$ cat src/rtl/mem_pkg.sv
// Shared types and helpers for the synchronous word memory with clear engine.
package mem_pkg;

   // Clear-engine state: CLEAR walks the array writing zeros, IDLE serves the host.
   typedef enum logic {
      CLEAR = 1'b0,
      IDLE  = 1'b1
   } clr_state_e;

   // Number of words addressed by an address bus of the given width.
   function automatic int unsigned depth_of(input int unsigned addr_size);
      return 32'd1 << addr_size;
   endfunction

endpackage

$ cat src/rtl/mem_clr_fsm.sv
// Clear sequencer: owns the state register, the clear address counter and busy.
//
//   state | meaning
//   ------+------------------------------------------------------------
//   CLEAR | zeroing mem[clr_addr] each edge; host reads/writes refused
//   IDLE  | array owned by the host; clr_req_i starts a new clear pass
//
module mem_clr_fsm
   import mem_pkg::*;
#(
   parameter int ADDR_SIZE = 3
) (
   input  logic                 clk,
   input  logic                 rst_n,
   input  logic                 clr_req_i,
   output logic                 clr_we_o,
   output logic [ADDR_SIZE-1:0] clr_addr_o,
   output logic                 accept_o,
   output logic                 busy_o
);

   clr_state_e           state_q, state_d;
   logic [ADDR_SIZE-1:0] clr_addr_q, clr_addr_d;
   logic                 busy_q, busy_d;

   // Next-state: walk addresses in CLEAR, leave after the last one; IDLE waits for a request.
   always_comb begin
      state_d    = state_q;
      clr_addr_d = clr_addr_q;
      busy_d     = busy_q;
      case (state_q)
         CLEAR: begin
            // The counter wraps to zero on its own after the top address.
            clr_addr_d = clr_addr_q + ADDR_SIZE'(1);
            if (&clr_addr_q) begin
               state_d = IDLE;
               busy_d  = 1'b0;
            end
         end
         IDLE: begin
            if (clr_req_i) begin
               state_d    = CLEAR;
               clr_addr_d = '0;
               busy_d     = 1'b1;
            end
         end
         default: begin
            state_d    = CLEAR;
            clr_addr_d = '0;
            busy_d     = 1'b1;
         end
      endcase
   end

   // State register; reset restarts the clear pass from address zero.
   always_ff @(posedge clk) begin
      if (!rst_n) begin
         state_q    <= CLEAR;
         clr_addr_q <= '0;
         busy_q     <= 1'b1;
      end else begin
         state_q    <= state_d;
         clr_addr_q <= clr_addr_d;
         busy_q     <= busy_d;
      end
   end

   // Nothing touches the array during a reset cycle, neither clear nor host.
   assign clr_we_o   = (state_q == CLEAR) && rst_n;
   assign accept_o   = (state_q == IDLE) && rst_n;
   assign clr_addr_o = clr_addr_q;
   assign busy_o     = busy_q;

endmodule

$ cat src/rtl/mem_sync_clr.sv
// Single-clock word memory with lane-masked writes, registered reads,
// optional output stage and a sequential zeroing engine.
module mem_sync_clr
   import mem_pkg::*;
#(
   parameter int WORD_SIZE   = 8,
   parameter int ADDR_SIZE   = 3,
   parameter int LANES       = 1,
   parameter int OUT_REG     = 0,
   parameter int WRITE_FIRST = 1
) (
   input  logic                 clk,
   input  logic                 rst_n,
   input  logic                 clr,
   input  logic                 wena,
   input  logic [ADDR_SIZE-1:0] w_addr,
   input  logic [WORD_SIZE-1:0] w_word,
   input  logic [LANES-1:0]     w_mask,
   input  logic                 rena,
   input  logic [ADDR_SIZE-1:0] r_addr,
   output logic [WORD_SIZE-1:0] r_word,
   output logic                 r_valid,
   output logic                 busy
);

   localparam int LANE_W   = WORD_SIZE / LANES;
   localparam int ADDR_MAX = int'(depth_of(ADDR_SIZE));
   localparam bit WF       = (WRITE_FIRST != 0);

   if (WORD_SIZE % LANES != 0) begin : g_bad_lanes
      $error("mem_sync_clr: WORD_SIZE must be a multiple of LANES");
   end
   if (ADDR_SIZE < 1) begin : g_bad_addr
      $error("mem_sync_clr: ADDR_SIZE must be at least 1");
   end
   if (OUT_REG != 0 && OUT_REG != 1) begin : g_bad_outreg
      $error("mem_sync_clr: OUT_REG must be 0 or 1");
   end

   logic                 clr_we;
   logic [ADDR_SIZE-1:0] clr_addr;
   logic                 accept;

   mem_clr_fsm #(
      .ADDR_SIZE (ADDR_SIZE)
   ) u_clr_fsm (
      .clk        (clk),
      .rst_n      (rst_n),
      .clr_req_i  (clr),
      .clr_we_o   (clr_we),
      .clr_addr_o (clr_addr),
      .accept_o   (accept),
      .busy_o     (busy)
   );

   logic [WORD_SIZE-1:0] mem_q [0:ADDR_MAX-1];

   logic [WORD_SIZE-1:0] wr_merged;
   logic [WORD_SIZE-1:0] rd_old;
   logic [WORD_SIZE-1:0] rd_word_d;
   logic                 wr_go;
   logic                 rd_go;
   logic                 collide;

   // Build the post-write word: masked lanes from w_word, the rest from the array.
   always_comb begin
      rd_old    = mem_q[r_addr];
      wr_merged = mem_q[w_addr];
      for (int l = 0; l < LANES; l++) begin
         if (w_mask[l]) begin
            wr_merged[l*LANE_W +: LANE_W] = w_word[l*LANE_W +: LANE_W];
         end
      end
   end

   // An all-zero mask is treated as no write so it never counts as a collision.
   assign wr_go     = accept && wena && (|w_mask);
   assign rd_go     = accept && rena;
   assign collide   = wr_go && (w_addr == r_addr);
   assign rd_word_d = (WF && collide) ? wr_merged : rd_old;

   // Array write port; the clear engine and the host never own it in the same cycle.
   always_ff @(posedge clk) begin
      if (clr_we) begin
         mem_q[clr_addr] <= '0;
      end else if (wr_go) begin
         mem_q[w_addr] <= wr_merged;
      end
   end

   logic [WORD_SIZE-1:0] rd_word_q;
   logic                 rd_valid_q;

   // First read stage: capture the word and flag a completed read for one cycle.
   always_ff @(posedge clk) begin
      if (!rst_n) begin
         rd_word_q  <= '0;
         rd_valid_q <= 1'b0;
      end else begin
         rd_valid_q <= rd_go;
         if (rd_go) begin
            rd_word_q <= rd_word_d;
         end
      end
   end

   if (OUT_REG == 1) begin : g_out_reg
      logic [WORD_SIZE-1:0] out_word_q;
      logic                 out_valid_q;

      // Output stage keeps running during a clear so a read issued with clr still lands.
      always_ff @(posedge clk) begin
         if (!rst_n) begin
            out_word_q  <= '0;
            out_valid_q <= 1'b0;
         end else begin
            out_valid_q <= rd_valid_q;
            if (rd_valid_q) begin
               out_word_q <= rd_word_q;
            end
         end
      end

      assign r_word  = out_word_q;
      assign r_valid = out_valid_q;
   end else begin : g_no_out_reg
      assign r_word  = rd_word_q;
      assign r_valid = rd_valid_q;
   end

endmodule
$ cat config.mk
export PLATFORM = asap7
export DESIGN_NAME = mem_sync_clr
export DESIGN_NICKNAME = d
export VERILOG_FILES = /design/src/rtl/mem_pkg.sv /design/src/rtl/mem_clr_fsm.sv /design/src/rtl/mem_sync_clr.sv
export SDC_FILE = /design/constraint.sdc
export NUM_CORES = 1
export LEC_CHECK = 0
export CAP_MARGIN = 0
export CELL_PAD_IN_SITES_DETAIL_PLACEMENT = 0
export CELL_PAD_IN_SITES_GLOBAL_PLACEMENT = 2
export CORE_MARGIN = 1
export CORE_UTILIZATION = 42
export CORNER = BC
export CTS_CLUSTER_DIAMETER = 30
export DETAILED_ROUTE_END_ITERATION = 12
export DONT_BUFFER_PORTS = 1
export GPL_ROUTABILITY_DRIVEN = 0
export PLACE_DENSITY = 0.92
export SETUP_SLACK_MARGIN = 30.0
export SLEW_MARGIN = 20
export SYNTH_ARGS = -nofsm -noshare
export SYNTH_HDL_FRONTEND = slang
export SYNTH_SLANG_ARGS = --single-unit
$ cat constraint.sdc
# times in ps, capacitances in fF
create_clock -name clk -period 255 [get_ports clk]
set_input_delay 12.75 -clock clk [delete_from_list [all_inputs] [get_ports clk]]
set_output_delay 12.75 -clock clk [all_outputs]
set_load 10 [all_outputs]
$ cat asap7_excerpts/config.mk
# Some lines of asap7/config.mk
# A value set with ?= is a default, which the design's own settings replace.
export DONT_USE_CELLS          = *x1p*_ASAP7* *xp*_ASAP7*
export DONT_USE_CELLS          += SDF* ICG*
export PLACE_DENSITY ?= 0.60
export MIN_ROUTING_LAYER       ?= M2
export MIN_CLK_ROUTING_LAYER   ?= M4
export MAX_ROUTING_LAYER       ?= M7
$ cat asap7_excerpts/tech.lef
# Some lines of asap7/lef/asap7_tech_1x_201209.lef
LAYER M2
  TYPE ROUTING ;
  DIRECTION HORIZONTAL ;
  WIDTH 0.018 ;
  PITCH 0.045 0.036 ;
END M2
LAYER M3
  TYPE ROUTING ;
  DIRECTION VERTICAL ;
  PITCH 0.036 ;
  WIDTH 0.018 ;
END M3
LAYER M4
  TYPE ROUTING ;
  DIRECTION HORIZONTAL ;
  PITCH 0.048 ;
  WIDTH 0.024 ;
END M4
LAYER M5
  TYPE ROUTING ;
  DIRECTION VERTICAL ;
  PITCH 0.048 ;
  WIDTH 0.024 ;
END M5
LAYER M6
  TYPE ROUTING ;
  DIRECTION HORIZONTAL ;
  PITCH 0.064 ;
  WIDTH 0.032 ;
END M6
LAYER M7
  TYPE ROUTING ;
  DIRECTION VERTICAL ;
  PITCH 0.064 ;
  WIDTH 0.032 ;
  TYPE ROUTING ;
  DIRECTION VERTICAL ;
END M7
# Some lines of asap7/lef/asap7sc7p5t_28_R_1x_220121a.lef
SITE asap7sc7p5t
  CLASS CORE ;
  SIZE 0.054 BY 0.270 ;
END asap7sc7p5t
$ cat asap7_excerpts/setRC.tcl
# Some lines of asap7/setRC.tcl
# kohm/um and fF/um, for estimates until the routed wires are extracted.
set_layer_rc -layer M2 -resistance 4.62311E-02 -capacitance 1.84542E-01
set_layer_rc -layer M3 -resistance 3.63251E-02 -capacitance 1.53955E-01
set_layer_rc -layer M4 -resistance 2.03083E-02 -capacitance 1.89434E-01
set_layer_rc -layer M5 -resistance 1.93005E-02 -capacitance 1.71593E-01
set_layer_rc -layer M6 -resistance 1.18619E-02 -capacitance 1.76146E-01
set_layer_rc -layer M7 -resistance 1.25311E-02 -capacitance 1.47030E-01
set_wire_rc -signal -resistance 3.23151E-02 -capacitance 1.73323E-01
set_wire_rc -clock -resistance 5.13971E-02 -capacitance 1.44549E-01
$ cat asap7_excerpts/cells.lib
/* Excerpt of the cell library that the flow read, with its values unchanged. Cells: for some kinds
   of gate, the type with the most instances after synthesis of the first run. Some cells of the
   worst setup path after synthesis of the first run are included. Some of that path's arcs have
   their delay table, with only the index points near the path's slews and loads. Of an arc's
   conditions, only those that set its delay on the path are kept. Units and nominal conditions, the
   same in each file, are given once. Other cells, attributes and tables are omitted. */
/* asap7/lib/NLDM/asap7sc7p5t_INVBUF_RVT_FF_nldm_220122.lib.gz */
library (asap7sc7p5t_INVBUF_RVT_FF_nldm_211120) {
  delay_model : table_lookup;
  capacitive_load_unit (1,ff);
  leakage_power_unit : "1pW";
  time_unit : "1ps";
  voltage_unit : "1V";
  input_threshold_pct_fall : 50;
  input_threshold_pct_rise : 50;
  nom_temperature : 0;
  nom_voltage : 0.77;
  output_threshold_pct_fall : 50;
  output_threshold_pct_rise : 50;
  slew_lower_threshold_pct_fall : 10;
  slew_lower_threshold_pct_rise : 10;
  slew_upper_threshold_pct_fall : 90;
  slew_upper_threshold_pct_rise : 90;
  operating_conditions (PVT_0P77V_0C) {
    process : 1;
    temperature : 0;
    voltage : 0.77;
  }
  lu_table_template (delay_template_7x7_x1) {
    variable_1 : input_net_transition;
    variable_2 : total_output_net_capacitance;
  }
  cell (BUFx4f_ASAP7_75t_R) {
    area : 0.11664;
    pin (Y) {
      direction : output;
      function : "A";
      timing () {
        related_pin : "A";
        timing_sense : positive_unate;
        timing_type : combinational;
        cell_rise (delay_template_7x7_x1) {
          index_1 ("10, 20");
          index_2 ("5.76, 11.52");
          values ( \
            "16.171, 20.2855", \
            "18.815, 22.9114" \
          );
        }
      }
    }
    pin (A) {
      direction : input;
      capacitance : 1.08995;
      rise_capacitance : 1.08995;
      fall_capacitance : 1.08939;
    }
  }
  cell (INVx1_ASAP7_75t_R) {
    area : 0.04374;
    leakage_power () {
      value : 32.6162;
    }
    pin (Y) {
      direction : output;
      function : "!A";
    }
    pin (A) {
      direction : input;
      capacitance : 0.683716;
      rise_capacitance : 0.683678;
      fall_capacitance : 0.683716;
    }
  }
  cell (INVx2_ASAP7_75t_R) {
    area : 0.05832;
    pin (Y) {
      direction : output;
      function : "!A";
      timing () {
        related_pin : "A";
        timing_sense : negative_unate;
        timing_type : combinational;
        cell_rise (delay_template_7x7_x1) {
          index_1 ("20, 40");
          index_2 ("2.88, 5.76, 11.52, 23.04");
          values ( \
            "11.2629, 15.8389, 23.4689, 38.5453", \
            "14.9511, 21.1601, 30.3434, 45.7047" \
          );
        }
      }
    }
    pin (A) {
      direction : input;
      capacitance : 1.32045;
      rise_capacitance : 1.31949;
      fall_capacitance : 1.32045;
    }
  }
}
/* asap7/lib/NLDM/asap7sc7p5t_OA_RVT_FF_nldm_211120.lib.gz */
library (asap7sc7p5t_OA_RVT_FF_nldm_211120) {
  lu_table_template (delay_template_7x7_x1) {
    variable_1 : input_net_transition;
    variable_2 : total_output_net_capacitance;
  }
  cell (OA211x2_ASAP7_75t_R) {
    area : 0.11664;
    leakage_power () {
      value : 109.87;
    }
    pin (Y) {
      direction : output;
      function : "(A1 * B * C) + (A2 * B * C)";
    }
    pin (A1) {
      direction : input;
      capacitance : 0.541166;
      rise_capacitance : 0.536639;
      fall_capacitance : 0.541166;
    }
    pin (A2) {
      direction : input;
      capacitance : 0.570419;
      rise_capacitance : 0.570067;
      fall_capacitance : 0.570419;
    }
    pin (B) {
      direction : input;
      capacitance : 0.437017;
      rise_capacitance : 0.437017;
      fall_capacitance : 0.430291;
    }
    pin (C) {
      direction : input;
      capacitance : 0.447261;
      rise_capacitance : 0.447261;
      fall_capacitance : 0.439142;
    }
  }
  cell (OA21x2_ASAP7_75t_R) {
    area : 0.10206;
    pin (Y) {
      direction : output;
      function : "(A1 * B) + (A2 * B)";
      timing () {
        related_pin : "B";
        timing_sense : positive_unate;
        timing_type : combinational;
        when : "(A1 * !A2)";
        cell_rise (delay_template_7x7_x1) {
          index_1 ("5, 10, 20");
          index_2 ("1.44, 2.88, 5.76");
          values ( \
            "16.2206, 18.7715, 23.1502", \
            "17.1387, 19.688, 24.067", \
            "18.9316, 21.4773, 25.8598" \
          );
        }
      }
    }
    pin (A1) {
      direction : input;
      capacitance : 0.618357;
      rise_capacitance : 0.61012;
      fall_capacitance : 0.618357;
    }
    pin (A2) {
      direction : input;
      capacitance : 0.64849;
      rise_capacitance : 0.64849;
      fall_capacitance : 0.648421;
    }
    pin (B) {
      direction : input;
      capacitance : 0.636321;
      rise_capacitance : 0.636321;
      fall_capacitance : 0.629252;
    }
  }
}
/* asap7/lib/NLDM/asap7sc7p5t_SIMPLE_RVT_FF_nldm_211120.lib.gz */
library (asap7sc7p5t_SIMPLE_RVT_FF_nldm_250407) {
  lu_table_template (delay_template_7x7) {
    variable_1 : input_net_transition;
    variable_2 : total_output_net_capacitance;
  }
  cell (NAND2x1_ASAP7_75t_R) {
    area : 0.08748;
    cell_leakage_power : 73.0228;
    leakage_power () {
      value : 73.0228;
    }
    pin (Y) {
      direction : output;
      function : "(!A) + (!B)";
    }
    pin (A) {
      direction : input;
      capacitance : 1.07898;
      rise_capacitance : 1.07898;
      fall_capacitance : 1.04531;
    }
    pin (B) {
      direction : input;
      capacitance : 1.08055;
      rise_capacitance : 1.07894;
      fall_capacitance : 1.08055;
    }
  }
  cell (NAND3x2_ASAP7_75t_R) {
    area : 0.2916;
    pin (Y) {
      direction : output;
      function : "(!A) + (!B) + (!C)";
      timing () {
        related_pin : "C";
        timing_sense : negative_unate;
        timing_type : combinational;
        cell_fall (delay_template_7x7) {
          index_1 ("10, 20");
          index_2 ("2.88, 5.76, 11.52, 23.04");
          values ( \
            "9.36532, 12.3017, 18.0638, 29.5051", \
            "10.4668, 13.6224, 19.5199, 30.9755" \
          );
        }
      }
    }
    pin (A) {
      direction : input;
      capacitance : 2.8911;
      rise_capacitance : 2.88096;
      fall_capacitance : 2.8911;
    }
    pin (B) {
      direction : input;
      capacitance : 2.82094;
      rise_capacitance : 2.82094;
      fall_capacitance : 2.73117;
    }
    pin (C) {
      direction : input;
      capacitance : 2.6173;
      rise_capacitance : 2.6173;
      fall_capacitance : 2.52003;
    }
  }
}
/* asap7/lib/NLDM/asap7sc7p5t_SEQ_RVT_FF_nldm_220123.lib */
library (asap7sc7p5t_SEQ_RVT_FF_nldm_220123) {
  lu_table_template (delay_template_7x7) {
    variable_1 : input_net_transition;
    variable_2 : total_output_net_capacitance;
  }
  cell (DFFHQNx1_ASAP7_75t_R) {
    area : 0.2916;
    leakage_power () {
      value : 150.698;
    }
    pin (QN) {
      direction : output;
      function : "IQN";
      timing () {
        related_pin : "CLK";
        timing_sense : non_unate;
        timing_type : rising_edge;
        cell_fall (delay_template_7x7) {
          index_1 ("5, 10");
          index_2 ("1.44, 2.88");
          values ( \
            "35.789, 41.5655", \
            "37.3171, 43.095" \
          );
        }
      }
    }
    pin (CLK) {
      direction : input;
      capacitance : 0.52201;
      rise_capacitance : 0.517449;
      fall_capacitance : 0.52201;
    }
    pin (D) {
      direction : input;
      capacitance : 0.62135;
      rise_capacitance : 0.62135;
      fall_capacitance : 0.619256;
    }
    ff (IQN,IQNN) {
      clocked_on : "CLK";
      next_state : "!D";
    }
  }
}
## Yosys cells after proc, flatten, opt, wreduce, memory -nomap -nowiden

Memory sizes are Yosys's and may differ from the RTL's. A register that Yosys moved wholly into a read port is not among the register bits.
Index checks and enable logic that the tools add are counted.

- Reductions and logical operators: 9
- Bitwise operators: 1
- Add/sub/neg operators: 1
- Equal/unequal tests: 2
- Mux-type cells: 17

Operator list:

| cell | count |
|---|---|
| $mux W8 | 2 |
| $mux W1 | 10 |
| $reduce_or A8 Y1 | 1 |
| $mux W3 | 2 |
| $pmux W3 S2 | 1 |
| $logic_and A1 B1 Y1 | 5 |
| $pmux W1 S2 | 2 |
| $add A3 B1 Y3 const B | 1 |
| $reduce_and A3 Y1 | 1 |
| $ne A2 B1 Y1 const B | 1 |
| $ne A2 B2 Y1 const B | 1 |
| $reduce_and A2 Y1 | 1 |
| $logic_not A1 Y1 | 1 |
| $not A1 Y1 | 1 |

- Word-level logic and storage cells: 35
- Memories kept: 1
- Input bits: 20
- Bits in registers: 6
- Output and inout bits: 10
- Bits in writable memories: 64

Memories:

| memory | words | width | rd ports | clocked after memory_dff | write ports | RTL line | text |
|---|---|---|---|---|---|---|---|
| mem_q | 8 | 8 | 2 | 1 | 1 | mem_sync_clr.sv:56 | `logic [WORD_SIZE-1:0] mem_q [0:ADDR_MAX-1];` |

## Longest topological paths before layout

Gate-level depths: netlist of the first run.

- Word-level depth: 8
- Gate-level depth with buffers: 10
- Gate-level depth less buffers: 6

## Hierarchy

Synthesis of the first run repeated with hierarchy kept, for this count alone.

- Cells, all modules: 451
- Area, all modules: 58.174 µm²

Modules (own cells, without submodules):

| module | times used | sequential area each (µm²) | area an instance (µm²) | cells each |
|---|---|---|---|---|
| mem_sync_clr | 1 | 21.287 | 54.369 | 420 |
| mem_clr_fsm | 1 | 1.458 | 3.805 | 31 |

## Worst setup path after synthesis of the first run

Ideal clock, no wire load.

- Kind: reg2reg
- From: register u_clr_fsm.state_q
- To: memory mem_q[3][5]
- Data required time: 239.9 ps
- Cell stages (with the launch flop): 10
- Path buffers: 3
- Data arrival time: 196.3 ps
- Path slack: 43.6 ps
- Setup time: 15.1 ps
- Period minus slack after synthesis: 211.4 ps
- Cell sequence: DFFHQNx1 > INVx2 > AND3x1 > BUFx3 > OA21x2 > BUFx4f > NAND3x2 > BUFx6f > NAND2x1 > OA21x2

- Cells in the longest elaborated chain, start to end: 8
- Elaborated cells between the ends (all ways): 14
- Those cells by class: 8 x mux; 1 x bitwise; 5 x reduce/logical

RTL lines:

| what | RTL line | text |
|---|---|---|
| from (decl) | mem_clr_fsm.sv:22 | `clr_state_e state_q, state_d;` |
| from (signal assigned) | mem_clr_fsm.sv:62 | `state_q <= state_d;` |
| $logic_and A1 B1 Y1 | mem_clr_fsm.sv:70 | `assign accept_o = (state_q == IDLE) && rst_n;` |
| $logic_and A1 B1 Y1 (2 in a row) | mem_sync_clr.sv:77 | `assign wr_go = accept && wena && (\|w_mask);` |
| $mux W1 | mem_sync_clr.sv:86 | `end else if (wr_go) begin` |
| $mux W1 | mem_sync_clr.sv:84 | `if (clr_we) begin` |
| $mux W1 (implied by the code) | mem_sync_clr.sv:87 | `mem_q[w_addr] <= wr_merged;` |
| $reduce_or A8 Y1 (no source line) | -- |  |
| $mux W8 (no source line) (tied with other cells) | -- |  |
| to (decl) | mem_sync_clr.sv:56 |  |

Several ways; a longest one is shown, not always the timed one.

## Final worst setup path of the first run

- From: register u_clr_fsm.state_q
- To: memory mem_q[2][6]

Same word-level chain as after synthesis.

## The excerpt's cells in the synthesized netlist of the first run

Cells by type:

| library cell | count | area (µm²) |
|---|---|---|
| DFFHQNx1 | 78 | 22.745 |
| NAND2x1 | 60 | 5.249 |
| INVx1 | 47 | 2.056 |
| OA211x2 | 35 | 4.082 |
| OA21x2 | 34 | 3.470 |
| BUFx4f | 5 | 0.583 |
| NAND3x2 | 2 | 0.583 |
| INVx2 | 2 | 0.117 |
| other types (25) | 206 | 20.470 |
| total | 469 | 59.355 |

## Slew, load and delay along the worst setup path after synthesis of the first run

Ideal clock, no wire load.

- Kind: reg2reg
- Launch clock arrival: 0.0 ps

Arcs:

| library cell | timing arc | transitions | input slew (ps) | fanout | output load (fF) | arc delay (ps) |
|---|---|---|---|---|---|---|
| DFFHQNx1 | CLK -> QN | rise -> fall | 0.0 | 2 | 2.65 | 39.1 |
| INVx2 | A -> Y | fall -> rise | 23.6 | 9 | 7.80 | 19.6 |
| AND3x1 | A -> Y | rise -> rise | 27.4 | 1 | 0.69 | 21.0 |
| BUFx3 | A -> Y | rise -> rise | 9.4 | 10 | 6.34 | 18.0 |
| OA21x2 | A2 -> Y | rise -> rise | 15.8 | 4 | 2.96 | 20.8 |
| BUFx4f | A -> Y | rise -> rise | 13.7 | 10 | 8.04 | 18.8 |
| NAND3x2 | C -> Y | rise -> fall | 15.2 | 7 | 7.81 | 15.1 |
| BUFx6f | A -> Y | fall -> fall | 26.0 | 10 | 7.32 | 20.2 |
| NAND2x1 | B -> Y | fall -> rise | 10.2 | 1 | 0.64 | 7.6 |
| OA21x2 | B -> Y | rise -> rise | 12.5 | 1 | 0.62 | 16.1 |

- Data arrival time: 196.3 ps
- Data required time: 239.9 ps
- Path slack: 43.6 ps

==> reports/metrics.cfg, run 1 <==
[power_and_ir_drop]
leakage_uw=0.0410
ir_worst_vdd_uv=5570
power.density_nw_per_um2=20300

[critical_path]
setup.worst_path.end_class=flop
arrival_ps=262
worstPathRequired_ps=300
crit_type=reg -> reg
cp_max_fo=16
critPathLaunchType=flop

[placement]
port-buffer-count=0
dp_hpwl_um=770
dp_slack_ps=41.9
dpl_cell_area_um2=58.9

[sta]
finClkSkew_ps=3.35
drv_slew=0
clock.fmax_mhz=4610
worst-slew-pin-transition_ps=93.4
setup_tns_ps=0
setup_viol=0
min_period_over_period_pct=85.0
hold_violations=0
fin_ws_ps=38.1
period_minus_slack_ps=217
maxSlewHeadroom_pct=70.8
rsz0062_at_grt=false

[global_route]
use_m2_pct=18.6
grt_pass1_vias=3472
grt_overflow=0
use_m3_pct=13.9
grt_pass1_wl_mm=1.83
grt_use_m4_pct=1.62
top_usage_layer=M2
grt_max_degree=67
grt_use_total_pct=7.51

[synth]
yosysUniqueCellTypes=33
synth_seq_cells=78
ys.warnings.count=1
yosys.area_share.simple_pct=29.0
synth_area_um2=59.4
synth_xor_xnor_area_share_pct=1.38
syn_nets=489
synth-compound-area-share_pct=21.6
synth-seq-area-share_pct=38.3
avgSynthCellArea_um2=0.127
synth_comb_area_leader=simple AND/OR/NAND/NOR gates
synthAdderAreaFrac_pct=0
synthCells=469

[cells_and_area]
final_net_count=492
post-route-util_pct=45.4
final_cell_mix=DFFHQNx1, NAND2x1, INVx1, OA211x2, OA21x2
stdcell_area_um2=62.3
fillers=704
diodes=0
drive_above_1_share_pct=29.1
final_common_cell=DFFHQNx1
syn_to_final_growth_pct=5.01

[routing]
vias_per_cell=7.05
ant_nets=0
drt_first_iter_violations=57
routed_wl_mm=1.16
num_vias=3969
drc=0
wl_m4_um=80
wl_m3_um=536
wl_m2_um=503
drtPass1Iterations=3
routedWlPerCell_um=2.06

[cts]
clock_latency_ps=48
ctsResizeCount=0
cts_tree=built
cts_root_buffer=BUFx4
htreeDepth=3
numCtsBuffers=9
clock_sinks=78
cts_buffer_depth=2
clkTransAtPathRegs_ps=19

[job]
maxCapViolCount=0

[floorplan]
die_area_um2=193
io_pins=30
num_rows=43
start_util_pct=43.2
core_area_um2=137
die_w_um=13.9
die_height_um=13.9

[run_status]
status=complete, no violations

[hold_path]
min_path_type=in -> reg

[final timing paths]
| check | slack [ps] | depth (start not counted) | start | to |
|---|---|---|---|---|
| max | 38 | 7 | u_clr_fsm.state_q$_SDFF_PN0_ | mem_q[2][6]$_DFFE_PP_ |
| min | 3 | 3 | rst_n | mem_q[4][0]$_DFFE_PP_ |
| max reg2reg | 38 | 7 | u_clr_fsm.state_q$_SDFF_PN0_ | mem_q[2][6]$_DFFE_PP_ |
| min reg2reg | 37 | 1 | mem_q[7][2]$_DFFE_PP_ | mem_q[7][2]$_DFFE_PP_ |
[per-layer routing]
layer / share of wire (%) / vias up
M5: 3.3 / 0
M4: 6.9 / 35
M6: 0 / 0
M1: - / 1599
M3: 46 / 198
M7: 0 / -
M2: 43 / 2137
[registers in the layout (all words and copies together), names as in the netlist]
name                  cells
mem_q                    64
r_valid                   1
r_word                    8
u_clr_fsm.busy_o          1
u_clr_fsm.clr_addr_o      3
u_clr_fsm.state_q         1
[worst max-delay path: stages, from the launching register on]
cell      delay [ps]
DFFHQNx1          42
INVx2             20
AND3x1            28
OA21x2            34
AND3x1            24
BUFx3             25
NOR2x1            11
AO21x2            19
[metrics by stage]
step	cells	total power, µW	hold slack, ps
final	563	1270	2.82
after floorplan	469	901	17.9
after global routing	563	1300	2.09
after CTS	563	1270	2.24
after global placement	530	894	12.5
after detailed placement	530	896	12.2
[synth_stat cells]
cell type   n  area, µm²
DFFHQNx1   78       22.7
NAND2x1    60       5.25
INVx1      47       2.06
OA211x2    35       4.08
OA21x2     34       3.47
AO21x1     31       2.71
OR3x1      30       2.62
NOR2x1     28       2.45
AND3x1     21       1.84
AND4x1     16       1.63
AND2x2     13       1.14
BUFx2      12      0.875
OAI21x1    11       1.28
OR4x1      10       1.02
BUFx6f      8       1.17
BUFx4f      5      0.583
BUFx3       4      0.350
AO21x2      3      0.306
AOI21x1     3      0.350
XNOR2x2     3      0.481
AO31x2      2      0.467
BUFx12f     2      0.525
INVx2       2      0.117
NAND3x2     2      0.583
AND2x4      1      0.146
AO221x1     1      0.146
INVx6       1      0.117
NAND2x2     1      0.146
NAND3x1     1      0.160
OR2x2       1     0.0875
OR4x2       1      0.117
XNOR2x1     1      0.175
XOR2x2      1      0.160
[logic make-up (layout without fill, tap and decap cells)]
| group | Yosys count | after routing |
|---|---|---|
| AOI/OAI and AO/OA | 120 | 120 |
| xor gates and xnor gates | 5 | 5 |
| buffers and inverters | 81 | 89 |
| DFF | 78 | 78 |
| and+or+nand+nor | 185 | 185 |
[what timing repair did]
| item | 4_1_cts | 5_1_grt |
|---|---|---|
| setup buffers | 0 | 0 |
| endpoints found under the hold margin | 61 | 0 |
| setup endpoints to repair | 0 | 0 |
| hold buffers | 17 | 0 |
[area by class of cell]
type                    count  area [µm²]  share of cell area [%]
clock buffers              16        2.20                    3.53
inverters                  50        2.29                    3.67
multi-input cells         310        30.8                    49.5
flip-flops and latches     78        22.7                    36.5
well taps                  86        2.51                    4.02
repair buffers             23        1.76                    2.83
[report_power, final]
group	leakage, µW	switching [µW]	internal [µW]
clock network	0.00186	160	217
logic	0.0270	103	145
registers	0.0121	52.9	587
Note: power is estimated with default switching activity, not from simulation.
==> run 2, diff against run 1 <==
--- a/config.mk
+++ b/config.mk
@@ -9,13 +9,14 @@
 export CELL_PAD_IN_SITES_DETAIL_PLACEMENT = 0
 export CELL_PAD_IN_SITES_GLOBAL_PLACEMENT = 2
 export CORE_MARGIN = 1
-export CORE_UTILIZATION = 42
+export CORE_UTILIZATION = 43
 export CORNER = BC
+export CTS_BUF_LIST = BUFx4_ASAP7_75t_R BUFx8_ASAP7_75t_R
 export CTS_CLUSTER_DIAMETER = 30
 export DETAILED_ROUTE_END_ITERATION = 12
 export DONT_BUFFER_PORTS = 1
 export GPL_ROUTABILITY_DRIVEN = 0
-export PLACE_DENSITY = 0.92
+export PLACE_DENSITY = 0.93
 export SETUP_SLACK_MARGIN = 30.0
 export SLEW_MARGIN = 20
 export SYNTH_ARGS = -nofsm -noshare
==> run 2 against run 1 <==
Net effect:
- first-iteration DRC count up 79%
- final area down 0.80%
- wire length down 1.3%
- critical path type unchanged
- critical endpoint is now mem_q[5][4]$_DFFE_PP_
- largest cell class unchanged
==> reports/metrics.cfg, run 2 (synthesis results as in run 1) <==
[sta]
min_period_over_period_pct=83.4  ; -1.6 points
holdWs_ps=2.84  ; +0.0204 ps
setup_viol=0  ; unchanged
finClkSkew_ps=2.74  ; -0.611 ps
setup_tns_ps=0  ; unchanged
hold_violations=0  ; unchanged
drv_slew=0  ; unchanged
rsz0062_at_grt=false
fin_ws_ps=42.3  ; +4.13 ps
maxSlewHeadroom_pct=66.3  ; -4.5 points
worst-slew-pin-transition_ps=108  ; +14.4 ps
clock.fmax_mhz=4700  ; +1.9%
period_minus_slack_ps=213  ; -4.13 ps

[cells_and_area]
final_cell_mix=DFFHQNx1, NAND2x1, INVx1, OA211x2, OA21x2
diodes=0  ; unchanged
fillers=680  ; -3.4%
multi_input_area_um2=30.8  ; about the same
seqCellArea_um2=22.7  ; unchanged
drive_above_1_share_pct=29.4  ; +0.21 points
largest_reg_flops=64  ; unchanged
final_net_count=492  ; unchanged
syn_to_final_growth_pct=4.18
final_common_cell=DFFHQNx1
regMostFlops=mem_q

[critical_path]
critPathLaunchType=flop
regToRegEndpoint=mem_q[5][4]$_DFFE_PP_
setup.worst_path.end_class=flop
reg2regPathDepth=6  ; -1
crit_type=reg -> reg
r2r_start=u_clr_fsm.state_q$_SDFF_PN0_
r2r_slack_ps=42  ; +4 ps
cp_max_fo=16  ; unchanged
arrival_ps=252  ; -10 ps
worstPathRequired_ps=294  ; -6 ps

[global_route]
grt_use_total_pct=7.41  ; -0.099 points
grt_pass1_wl_mm=1.79  ; -2.2%
grt_pass1_vias=3476  ; +0.12%
grt_overflow=0  ; unchanged
grt_max_degree=67  ; unchanged

[routing]
drt_first_iter_violations=102  ; +79%
num_vias=3960  ; -0.23%
routedWlPerCell_um=2.03  ; -1.3%
wl_m4_um=89  ; +11%
routed_wl_mm=1.15  ; -1.3%
wl_m2_um=473  ; -6.0%
ant_nets=0  ; unchanged
drtPass1Iterations=4  ; +1
vias_per_cell=7.03  ; -0.23%
wl_m3_um=540  ; +0.75%
drc=0  ; unchanged

[power_and_ir_drop]
leakage_uw=0.0405  ; -1.3%
ir_worst_vdd_uv=4790  ; -14%
p_total_uw=1190  ; -5.8%
power.density_nw_per_um2=19300  ; -5.0%

[run_status]
status=complete, no violations

[cts]
cts_root_buffer=BUFx4
numCtsBuffers=9  ; unchanged
htreeDepth=3  ; unchanged
cts_buffer_depth=2  ; unchanged
clock_sinks=78  ; unchanged
cts_tree=built
clkTransAtPathRegs_ps=18  ; about the same
cts_setup_buffers=0  ; unchanged
clock_latency_ps=47  ; about the same

[placement]
dp_hpwl_um=769  ; about the same
port-buffer-count=0  ; unchanged
dp_slack_ps=26.8  ; -15.1 ps

[hold_path]
hold_path_depth=3  ; unchanged
hold_start=rst_n
min_path_type=in -> reg
hold_end=mem_q[4][7]$_DFFE_PP_

[floorplan]
num_rows=43  ; unchanged
die_height_um=13.7  ; -1.0%
core_area_um2=136  ; -0.91%
die_w_um=13.7  ; -1.0%
die_area_um2=189  ; -2.0%
io_pins=30  ; unchanged
start_util_pct=43.6  ; +0.40 points

[job]
maxCapViolCount=0  ; unchanged

run 2: cell count changes in the layout (fill, tap and decap cells not counted), sizes merged:
cell  delta
BUF      -3
INV      +3
run 2: how the worst max path moves through the flow:
| stage | startpoint | end | cells past startpoint |
|---|---|---|---|
| detailed placement | u_clr_fsm.state_q$_SDFF_PN0_ | mem_q[1][7]$_DFFE_PP_ | 6 |
| finish | u_clr_fsm.state_q$_SDFF_PN0_ | mem_q[5][4]$_DFFE_PP_ | 6 |
| global placement | u_clr_fsm.state_q$_SDFF_PN0_ | mem_q[1][2]$_DFFE_PP_ | 6 |
| CTS | u_clr_fsm.state_q$_SDFF_PN0_ | mem_q[1][5]$_DFFE_PP_ | 6 |
| floorplan | u_clr_fsm.state_q$_SDFF_PN0_ | mem_q[3][5]$_DFFE_PP_ | 9 |
| global route | u_clr_fsm.state_q$_SDFF_PN0_ | mem_q[2][6]$_DFFE_PP_ | 7 |
run 2: repair_timing:
item                       4_1_cts  5_1_grt
gates resized for setup          0        1
setup endpoints to repair        0        8
hold endpoints to repair        61        0
hold buffers                    17        0
run 2: per-layer routing:
metal	vias to the layer above	part of all wire, %	GRT usage (%)
M1	1599	-	-
M2	2121	41	17.8
M3	199	47	13.9
M4	41	7.8	1.83
M5	0	3.6	2.76
M6	0	0	0
M7	-	0	0
run 2: power breakdown:
part           switching (µW)  internal, µW
clock                     161           143
sequential               53.9           587
combinational             102           145
run 2: per-stage QoR:
| step | cells | util, % | cell area (µm²) |
|---|---|---|---|
| 2_1_floorplan | 469 | - | 59.4 |
| 3_3_place_gp | 530 | 43.3 | 58.9 |
| 3_5_place_dp | 530 | 43.3 | 58.9 |
| 4_1_cts | 563 | 45.4 | 61.8 |
| 5_1_grt | 563 | 45.5 | 61.8 |
| 6_report | 563 | 45.5 | 61.8 |
run 2: area by class of cell:
type,count,share of cell area (%)
multi-input cells,310,49.9
flip-flops and latches,78,36.8
well taps,86,4.06
inverters,50,3.70
repair buffers,23,2.85
clock buffers,13,2.38
clock inverters,3,0.354
run 2: worst max-delay path, stage by stage (launching register included):
cell	delay [ps]
DFFHQNx1	42
INVx2	20
AND3x1	28
OAI21x1	23
BUFx3	26
NAND3x2	34
OA21x2	25
